File: src/rtl/dual_issue_pair_reg.sv
// Fetch/decode boundary register for the dual-issue front end.
// Classifies the fetched pair (InstrA at PCF, InstrB at PCF+4) as dual-issuable
// or single-issue. It drives the fetch-stage selects and registers the issued
// slot(s) together with their valid bits. It also keeps saturating issue
// statistics.
//
// Ports:
//   clk, rst          clock; synchronous active-high reset
//   InstrA, InstrB    fetched instructions at PCF and PCF+4
//   PCF               PC of InstrA
//   StallD, FlushD    hold / squash the decode register (flush wins)
//   IncrSrc           to fetch: 1 = PC+8 (pair issued), 0 = PC+4
//   PCSrc             to fetch: 1 = hold PC (mirrors StallD)
//   InstrAD, InstrBD  registered slot instructions
//   ValidAD, ValidBD  slot holds a real instruction
//   PCAD, PCBD        slot PCs (PCBD = PCAD + 4)
//   DualCount         saturating count of pair issues
//   SingleCount       saturating count of single issues
module dual_issue_pair_reg #(
  parameter int unsigned DATA_WIDTH = 32,
  parameter logic [DATA_WIDTH-1:0] NOP_INSTR = 32'h00000013,
  parameter int unsigned CNT_WIDTH = 32
) (
  input  logic                  clk,
  input  logic                  rst,
  input  logic [DATA_WIDTH-1:0] InstrA,
  input  logic [DATA_WIDTH-1:0] InstrB,
  input  logic [DATA_WIDTH-1:0] PCF,
  input  logic                  StallD,
  input  logic                  FlushD,
  output logic                  IncrSrc,
  output logic                  PCSrc,
  output logic [DATA_WIDTH-1:0] InstrAD,
  output logic [DATA_WIDTH-1:0] InstrBD,
  output logic                  ValidAD,
  output logic                  ValidBD,
  output logic [DATA_WIDTH-1:0] PCAD,
  output logic [DATA_WIDTH-1:0] PCBD,
  output logic [CNT_WIDTH-1:0]  DualCount,
  output logic [CNT_WIDTH-1:0]  SingleCount
);

  localparam logic [6:0] OP_REG    = 7'b0110011;
  localparam logic [6:0] OP_IMM    = 7'b0010011;
  localparam logic [6:0] OP_LOAD   = 7'b0000011;
  localparam logic [6:0] OP_STORE  = 7'b0100011;
  localparam logic [6:0] OP_BRANCH = 7'b1100011;
  localparam logic [6:0] OP_JAL    = 7'b1101111;
  localparam logic [6:0] OP_JALR   = 7'b1100111;
  localparam logic [6:0] OP_LUI    = 7'b0110111;
  localparam logic [6:0] OP_AUIPC  = 7'b0010111;

  logic [6:0] opcode_a, opcode_b;
  logic [4:0] rd_a, rs1_b, rs2_b;
  logic       a_writes_rd, b_reads_rs1, b_reads_rs2;
  logic       a_is_ctrl, a_is_mem, b_is_mem;
  logic       raw_hazard, conflict, pair;

  always_comb begin
    opcode_a = InstrA[6:0];
    opcode_b = InstrB[6:0];
    rd_a     = InstrA[11:7];
    rs1_b    = InstrB[19:15];
    rs2_b    = InstrB[24:20];

    a_writes_rd = 1'b0;
    case (opcode_a)
      OP_REG, OP_IMM, OP_LOAD, OP_LUI, OP_AUIPC, OP_JAL, OP_JALR: a_writes_rd = 1'b1;
      default: a_writes_rd = 1'b0;
    endcase

    b_reads_rs1 = 1'b0;
    case (opcode_b)
      OP_REG, OP_IMM, OP_LOAD, OP_STORE, OP_BRANCH, OP_JALR: b_reads_rs1 = 1'b1;
      default: b_reads_rs1 = 1'b0;
    endcase

    b_reads_rs2 = 1'b0;
    case (opcode_b)
      OP_REG, OP_STORE, OP_BRANCH: b_reads_rs2 = 1'b1;
      default: b_reads_rs2 = 1'b0;
    endcase

    a_is_ctrl = (opcode_a == OP_BRANCH) || (opcode_a == OP_JAL) || (opcode_a == OP_JALR);
    a_is_mem  = (opcode_a == OP_LOAD) || (opcode_a == OP_STORE);
    b_is_mem  = (opcode_b == OP_LOAD) || (opcode_b == OP_STORE);

    // x0 is never a real producer, so a write to it cannot create a dependency.
    raw_hazard = a_writes_rd && (rd_a != 5'd0) &&
                 ((b_reads_rs1 && (rd_a == rs1_b)) || (b_reads_rs2 && (rd_a == rs2_b)));

    conflict = raw_hazard || a_is_ctrl || (a_is_mem && b_is_mem);
    pair     = !conflict;

    IncrSrc = pair;
    PCSrc   = StallD;
  end

  always_ff @(posedge clk) begin
    if (rst) begin
      InstrAD     <= NOP_INSTR;
      InstrBD     <= NOP_INSTR;
      ValidAD     <= 1'b0;
      ValidBD     <= 1'b0;
      PCAD        <= '0;
      PCBD        <= '0;
      DualCount   <= '0;
      SingleCount <= '0;
    end else if (FlushD) begin
      InstrAD <= NOP_INSTR;
      InstrBD <= NOP_INSTR;
      ValidAD <= 1'b0;
      ValidBD <= 1'b0;
    end else if (!StallD) begin
      InstrAD <= InstrA;
      ValidAD <= 1'b1;
      PCAD    <= PCF;
      PCBD    <= PCF + DATA_WIDTH'(4);
      if (pair) begin
        InstrBD <= InstrB;
        ValidBD <= 1'b1;
        if (DualCount != '1) DualCount <= DualCount + CNT_WIDTH'(1);
      end else begin
        // Split pair: fetch advances by 4, so InstrB comes back as the next InstrA.
        InstrBD <= NOP_INSTR;
        ValidBD <= 1'b0;
        if (SingleCount != '1) SingleCount <= SingleCount + CNT_WIDTH'(1);
      end
    end
  end

endmodule

File: config.mk
export PLATFORM = ihp-sg13g2
export DESIGN_NAME = dual_issue_pair_reg
export DESIGN_NICKNAME = d
export VERILOG_FILES = /design/src/rtl/dual_issue_pair_reg.sv
export SDC_FILE = /design/constraint.sdc
export NUM_CORES = 1
export LEC_CHECK = 0
export BUFFER_PORTS_ARGS = -buffer_cell sg13g2_buf_2
export CAP_MARGIN = 20
export CORE_MARGIN = 17
export CORE_UTILIZATION = 41
export DETAILED_ROUTE_END_ITERATION = 16
export GPL_ROUTABILITY_DRIVEN = 0
export SLEW_MARGIN = 5
export SYNTH_ARGS = -nofsm -noshare
export SYNTH_HDL_FRONTEND = slang
export SYNTH_SLANG_ARGS = --single-unit
File: constraint.sdc
create_clock -name clk -period 2.51 [get_ports clk]
set_clock_uncertainty 0.15 [all_clocks]
set_input_delay 0.251 -clock clk [delete_from_list [all_inputs] [get_ports clk]]
set_output_delay 0.251 -clock clk [all_outputs]
set_load 0.01 [all_outputs]
## Yosys cells after proc, flatten, opt, wreduce, memory -nomap -nowiden

Index checks and enable logic that the tools add are counted.

- Bitwise logic cells: 3
- Mux-type cells: 5
- Reductions and logical operators: 21
- Eq/ne operators: 19
- Add/sub/neg operators: 3

Operators with widths:

| operator | number |
|---|---|
| adder 32 x 1 -> 32 bit (second input constant) | 2 |
| inequality test 32 bit (second input constant) | 2 |
| equality test 7 x 6 -> 1 bit (second input constant) | 5 |
| equality test 7 bit (second input constant) | 5 |
| adder 32 x 3 -> 32 bit (second input constant) | 1 |
| two-way mux 32 bit | 1 |
| equality test 7 x 5 -> 1 bit (second input constant) | 3 |
| equality test 7 x 2 -> 1 bit (second input constant) | 2 |
| equality test 5 bit | 2 |
| AND reduction 4 bit | 2 |
| logical OR 1 bit | 7 |
| OR reduction 7 bit | 1 |
| OR reduction 6 bit | 1 |
| logical AND 1 bit | 5 |
| nonzero test 5 bit | 1 |
| two-way mux 1 bit | 4 |
| inverter 1 bit | 3 |
| OR reduction 3 bit | 1 |
| AND reduction 2 bit | 1 |
| OR reduction 2 bit | 1 |
| zero test 1 bit | 1 |

- Register bits after elaboration: 194
- Bits of input ports: 100
- Output and inout port bits: 196
- Logic and storage cells: 59

## Depth between registers and ports, before layout

Gate-level depths: netlist of run 1.

- Depth after elaboration: 10
- Depth in mapped cells: 10
- Gate-level depth less buffers: 6

## Least setup slack after synthesis of run 1

Ideal clock, no wire load.

- Path kind: input port to flip-flop
- Start point: input PCF[3]
- End point: register PCBD[31]
- Setup slack: 0.920 ns
- Required time: 2.236 ns
- Stages on the path: 9
- Buffers on the path: 3
- Arrival: 1.316 ns
- Setup time: 0.124 ns
- Cell sequence: buf_8 > and4_1 > buf_2 > nand4_1 > buf_4 > nor4_2 > nand4_1 > xor2_1 > a21oi_1

- Word-level cells in the longest chain between the ends: 1

RTL lines:

| element | RTL line | source |
|---|---|---|
| start: declaration | 28 | `input logic [DATA_WIDTH-1:0] PCF,` |
| adder 32 x 3 -> 32 bit | 118 | `PCBD <= PCF + DATA_WIDTH'(4);` |
| end signal: assignment | 118 |  |
| end: declaration | 38 | `output logic [DATA_WIDTH-1:0] PCBD,` |

Every way passes these cells.
A chain may end at the register's enable or synchronous reset.

## Worst setup path in the final report of run 1

- Start point: input InstrA[8]
- End point: output IncrSrc

- Word-level cells in the longest chain between the ends: 7
- Elaborated cells on any way between the ends: 11
- Classes of those cells: 2 x eq/ne; 9 x reduce/logical

RTL lines:

| element | RTL line | source |
|---|---|---|
| start: declaration | 26 | `input logic [DATA_WIDTH-1:0] InstrA,` |
| equality test 5 bit | 90 | `((b_reads_rs1 && (rd_a == rs1_b)) \|\| (b_reads_rs2 && (rd_a == rs2_b)));` |
| logical AND 1 bit | 90 |  |
| logical OR 1 bit | 90 |  |
| logical AND 1 bit (*) | 89 | `raw_hazard = a_writes_rd && (rd_a != 5'd0) &&` |
| logical OR 1 bit (*) (2 in a row) | 92 | `conflict = raw_hazard \|\| a_is_ctrl \|\| (a_is_mem && b_is_mem);` |
| zero test 1 bit (*) | 93 | `pair = !conflict;` |
| end: declaration | 31 | `output logic IncrSrc,` |

Mark *: on every way between the ends. The rest lies on a longest branch, timed or not.

==> results of run 1 <==
[power by group]
part	total, mW	switching, mW	internal, mW
clock	2.87	0.975	1.89
combinational	0.542	0.285	0.257
sequential	4.27	0.0327	4.23
[layout make-up]
type / instances / area share
Sequential cell: 192 / 0.368
Multi-Input combinational cell: 834 / 0.315
Timing Repair Buffer: 495 / 0.196
Clock buffer: 49 / 0.0588
Tie cell: 192 / 0.0545
Inverter: 35 / 0.00745
[metrics by stage]
step                      power [mW]  setup WS, ns
after detailed placement        4.75         0.471
final                           7.68         0.128
after floorplan                 4.53         0.920
after global routing            7.92        0.0328
after CTS                       7.71         0.134
after global placement          4.74         0.482
[timing repair]
| action | 4_1_cts | 5_1_grt |
|---|---|---|
| endpoints found under the hold margin | 113 | 0 |
| hold buffers | 93 | 0 |
| setup endpoints to repair | 0 | 1 |
| resized for setup | 0 | 1 |
[critical path, stage by stage]
cell and delay (ns):
dlygate4sd3_1 0.38, buf_2 0.11, xor2_1 0.11, nor4_1 0.19, a22oi_1 0.18, o21ai_1 0.19, buf_8 0.13, buf_1 0.15
buf_2 0.15, inv_1 0.04, buf_2 0.08
[state kept, by name, summed over array words and instances (netlist names)]
signal,flops
InstrAD,32
SingleCount,32
PCBD,30
PCAD,32
InstrBD,32
ValidBD,1
DualCount,32
ValidAD,1
[per-layer routing]
metal	vias to the layer above	wire length (µm)	global-route usage
Metal4	0	1190	0.00171
Metal1	5136	-	-
Metal5	-	0	0
Metal3	204	19700	0.152
Metal2	4505	25000	0.253
[worst max-delay path by stage]
| stage | start | endpoint | slack (ns) | cells after the start |
|---|---|---|---|---|
| after CTS | InstrA[8] | IncrSrc | 0.13 | 11 |
| after floorplan | PCF[3] | PCBD[31] | 0.92 | 9 |
| after global placement | InstrA[8] | SingleCount[10] | 0.48 | 10 |
| after detailed placement | InstrA[8] | SingleCount[10] | 0.47 | 10 |
| after global routing | InstrA[0] | IncrSrc | 0.03 | 11 |
| final | InstrA[8] | IncrSrc | 0.13 | 11 |
[layout by cell type (no fill, tap or decap), types with 33 or more instances in the layout]
master	netlist	routed
a21oi_1	104	104
and2_1	37	37
buf_1	71	102
buf_2	24	297
buf_8	4	34
dfrbpq_1	192	192
dlygate4sd3_1	0	93
inv_1	35	35
mux2_1	40	40
nand2_1	165	165
nand2b_1	62	62
nand3_1	38	38
nand4_1	33	33
nor2_1	80	80
nor2b_1	39	39
nor3_1	50	50
o21ai_1	64	64
tiehi	1	192
[cell families (layout without fill, tap and decap cells)]
group           count (synthesis)  in the layout
flops                         192            192
xor+xnor                       38             38
buf+inv                       136            579
simple gates                  573            573
compound gates                183            183
mux                            40             40
other cells                     1            192
==> out/qor.csv, run 1 <==
metric;value;unit
path_clk_slew;0.03;ns
route.vias.total;9845;
ys_ff_latch;192;
synth_area_leaders;dfrbpq_1 51%, nand2_1 6.5%, a21oi_1 5.1%;
hp-start;InstrB[23];
cts_buffer_depth;3;
fin_util;0.580;
grt_pass1_vias;10000;
cts_tree;done;
min_path_cells;4;
period_share;0.949;
yosys.area_share.xor_xnor;0.0298;
synth.most_common_cell;dfrbpq_1;
syn2layout_area_growth;38.0;%
muxShareOfSynthArea;0.0392;
nNetsFinal;1899;
rows;55;
taps;0;
die_y;247;µm
root_buffer;buf_8;
pwr_density_cell;300;nW/µm²
synthFlopType;dfrbpq_1;
cts_max_level;5;
multi_input_area;8060;µm²
synth_area_leader_cell;dfrbpq_1;
dp_hpwl;35.2;mm
design_area;25600;µm²
grt_overflow;0;
p_leak;1320;nW
final_max_slew_viol_count;0;
cts_buffers;49;
yosysWarnings;1;
drc;0;
ff2ff_path_depth;7;
ff_latch_area;9410;µm²
maxCapViolations;0;
initialDrtViolationCount;543;
crit_type;in -> out;
io_pins;296;
antenna_cells;0;
antenna_left;0;
grt_max_degree;17;
failed_checks;max-fanout violations;
avgRoutedWirePerCell;25.5;µm
setup_tns;0;ns
setup_viol;0;
cp_max_fo;8;
min_to;InstrBD[23];
rsz0062_at_grt;no;
peakVddDrop;11.3;mV
netlist_area;18500;µm²
clk_latency;0.37;ns
netlist.area_leader.share;0.508;
hp-class;in -> reg;
dr.pass1.iters;4;
viasPerCell;5.48;
fmax;420;MHz
cts_sinks;192;
ys_seq_area_frac;0.508;
drt_wl_total;45.9;mm
synth_common_cells;192 x dfrbpq_1, 165 x nand2_1, 104 x a21oi_1;
tightest_slew;0.433;ns
cts_setup_buffers;0;
max_slew_margin;0.827;
yosys.area_share.simple;0.274;
placed_area;22500;µm²
fin_cells;1797;
synth_cell_type_count;33;
port-buffer-count;295;
r2r_slack;0.55;ns
drive_above_1_share;0.198;
track_usage;0.0989;
rr_startpoint;SingleCount[23];
grt_pass1_wl;70.6;mm
antenna_found_initial;0;
start_util;0.420;
cp.required;2.11;ns
drv_fanout;1;
avgSynthCellArea;15.9;µm²
synth_compound_area_frac;0.0927;
fillCellCount;2371;
post-route-min-period;2.38;ns
r2r-end;SingleCount[7];
crit_path_start_kind;primary input;
timing.hold.ws;0.0279;ns
worstPathArrival;1.98;ns
hold_viol;0;
chipWidth;247;µm
coreArea;44100;µm²
dp_cells;1655;
syn-instance-count;1163;
die_area;60800;µm²
status;complete, but fails checks;
end_kind;output pin;
synth_comb_area_leader;simple AND/OR/NAND/NOR gates;
Note: power is estimated with default switching activity, not from simulation.
==> run 2, diff against run 1 <==
--- a/config.mk
+++ b/config.mk
@@ -9,6 +9,7 @@
 export CAP_MARGIN = 20
 export CORE_MARGIN = 17
 export CORE_UTILIZATION = 41
+export CTS_BUF_LIST = sg13g2_buf_16
 export DETAILED_ROUTE_END_ITERATION = 16
 export GPL_ROUTABILITY_DRIVEN = 0
 export SLEW_MARGIN = 5
==> out/qor.csv, run 2 (same netlist as run 1, synthesis figures left out) <==
metric;value;unit;change
status;complete, but fails checks;;
failed_checks;max-fanout violations;;
r2r_slack;0.53;ns;-0.02 ns
period_share;0.931;;-0.0182
clk_latency;0.29;ns;-0.08 ns
drv_fanout;1;;unchanged
multi_input_area;8060;µm²;unchanged
initialDrtViolationCount;478;;-12%
max_slew_margin;0.830;;+0.00301
fillCellCount;2383;;+0.51%
rsz0062_at_grt;no;;
hold_viol;0;;unchanged
grt_max_degree;17;;unchanged
cp.required;2.11;ns;about the same
cts_sinks;192;;unchanged
cp_max_fo;8;;unchanged
maxCapViolations;0;;unchanged
end_kind;output pin;;
rows;55;;unchanged
die_area;60800;µm²;unchanged
cts_buffers;49;;unchanged
ff2ff_path_depth;7;;unchanged
drc;0;;unchanged
min_path_cells;3;;-1
dp_hpwl;35.2;mm;unchanged
path_clk_slew;0.02;ns;about the same
grt_pass1_vias;9819;;-1.9%
final_max_slew_viol_count;0;;unchanged
die_y;247;µm;unchanged
cts_tree;done;;
timing.hold.ws;0.0279;ns;-0.0000187 ns
cpPeakStageDelay;0.37;ns;about the same
tightest_slew;0.425;ns;-0.00754 ns
rr_startpoint;SingleCount[23];;
setup_tns;0;ns;unchanged
avgRoutedWirePerCell;25.7;µm;+0.53%
crit_slowest_cell;dlygate4sd3_1;;
cts_max_level;5;;unchanged
final_cell_mix;296 x buf_2, 192 x dfrbpq_1, 192 x tiehi;;
r2r-end;SingleCount[7];;
antenna_cells;0;;unchanged
peakVddDrop;8.74;mV;-22%
io_pins;296;;unchanged
cts_buffer_depth;3;;unchanged
grt_overflow;0;;unchanged
route.vias.total;9630;;-2.2%
drive_above_1_share;0.203;;+0.00475
nNetsFinal;1852;;-2.5%
antenna_left;0;;unchanged
critical_path_buf_inv_count;7;;unchanged
hp-start;PCF[4];;
hp-class;in -> reg;;
dr.pass1.iters;5;;+1
cts_setup_buffers;0;;unchanged
pwr_density_cell;342;nW/µm²;+14%
crit_path_start_kind;primary input;;
fmax;428;MHz;+2.0%
track_usage;0.0964;;-0.00244
start_util;0.420;;unchanged
ff_latch_area;9410;µm²;unchanged
coreArea;44100;µm²;unchanged
p_leak;1330;nW;+0.42%
chipWidth;247;µm;unchanged
worstPathArrival;1.94;ns;-0.04 ns
crit_family;buffers and inverters;;
root_buffer;buf_16;;
setup_viol;0;;unchanged
final_common_cell;buf_2;;
post-route-min-period;2.34;ns;-0.0456 ns
crit_chain;dlygate4sd3_1 -> buf_2 -> nor4_1 -> nor2b_1 -> a21oi_1 -> o21ai_1 -> buf_8 -> buf_1 -> buf_1 -> inv_1 -> buf_2;;
syn2layout_area_growth;37.7;%;
drt_wl_total;44.9;mm;-2.1%
crit_type;in -> out;;
grt_pass1_wl;68.9;mm;-2.5%
taps;0;;unchanged
port-buffer-count;295;;unchanged
min_to;PCAD[4];;
viasPerCell;5.50;;+0.44%
antenna_found_initial;0;;unchanged
==> run 2: changes by cell type in the layout (fill, tap and decap cells not counted), sizes merged <==
cell / previous run / this run
dlygate4sd3: 93 / 46
==> run 2: worst max-delay path by stage <==
stage / from / end / slack (ns) / cells past startpoint
2_1_floorplan: PCF[3] / PCBD[31] / 0.92 / 9
3_3_place_gp: InstrA[8] / SingleCount[10] / 0.48 / 10
3_5_place_dp: InstrA[8] / SingleCount[10] / 0.47 / 10
4_1_cts: InstrA[0] / IncrSrc / 0.18 / 11
5_1_grt: InstrA[6] / IncrSrc / 0.04 / 11
6_report: InstrA[2] / IncrSrc / 0.17 / 11
==> run 2: power by group <==
group,internal (mW),total [mW],switching (mW)
sequential,4.24,4.27,0.0323
clock,2.83,3.96,1.13
combinational,0.218,0.493,0.275
total,7.29,8.73,1.44
==> run 2: final cells by class <==
cell class,instances,area share
sequential,192,0.369
multi-input combinational,834,0.316
timing repair buffer,448,0.166
clock buffer,49,0.0871
tie,192,0.0546
inverter,35,0.00747
==> run 2: stage by stage <==
| step | instance area, µm² | instances | total power, mW | worst slack [ns] | util |
|---|---|---|---|---|---|
| after floorplan | 19900 | 1354 | 4.53 | 0.920 | - |
| after global placement | 22500 | 1655 | 4.74 | 0.482 | 0.511 |
| after detailed placement | 22500 | 1655 | 4.75 | 0.471 | 0.511 |
| after CTS | 25500 | 1750 | 8.76 | 0.184 | 0.578 |
| after global routing | 25500 | 1750 | 8.96 | 0.0356 | 0.578 |
| final | 25500 | 1750 | 8.73 | 0.174 | 0.578 |
==> run 2: timing repair <==
action	in CTS	in global routing
endpoints found under the hold margin	46	0
setup endpoints to repair	0	0
resized for setup	0	0
hold buffers	46	0
==> run 2: routing by layer <==
metal | track usage | wire, µm | share of wire
Metal2 | 0.246 | 24400 | 0.54
Metal3 | 0.150 | 19500 | 0.43
Metal4 | 0 | 1030 | 0.023
Metal5 | 0 | 0 | 0
==> run 2: worst register-to-register path, delay by kind of cell (launching register included) <==
kind                   cells  stage delay [ns]
AND/OR/NAND/NOR            5             1.12
flip-flops                 1             0.24
buffers and inverters      1             0.24
multiplexers               1             0.13
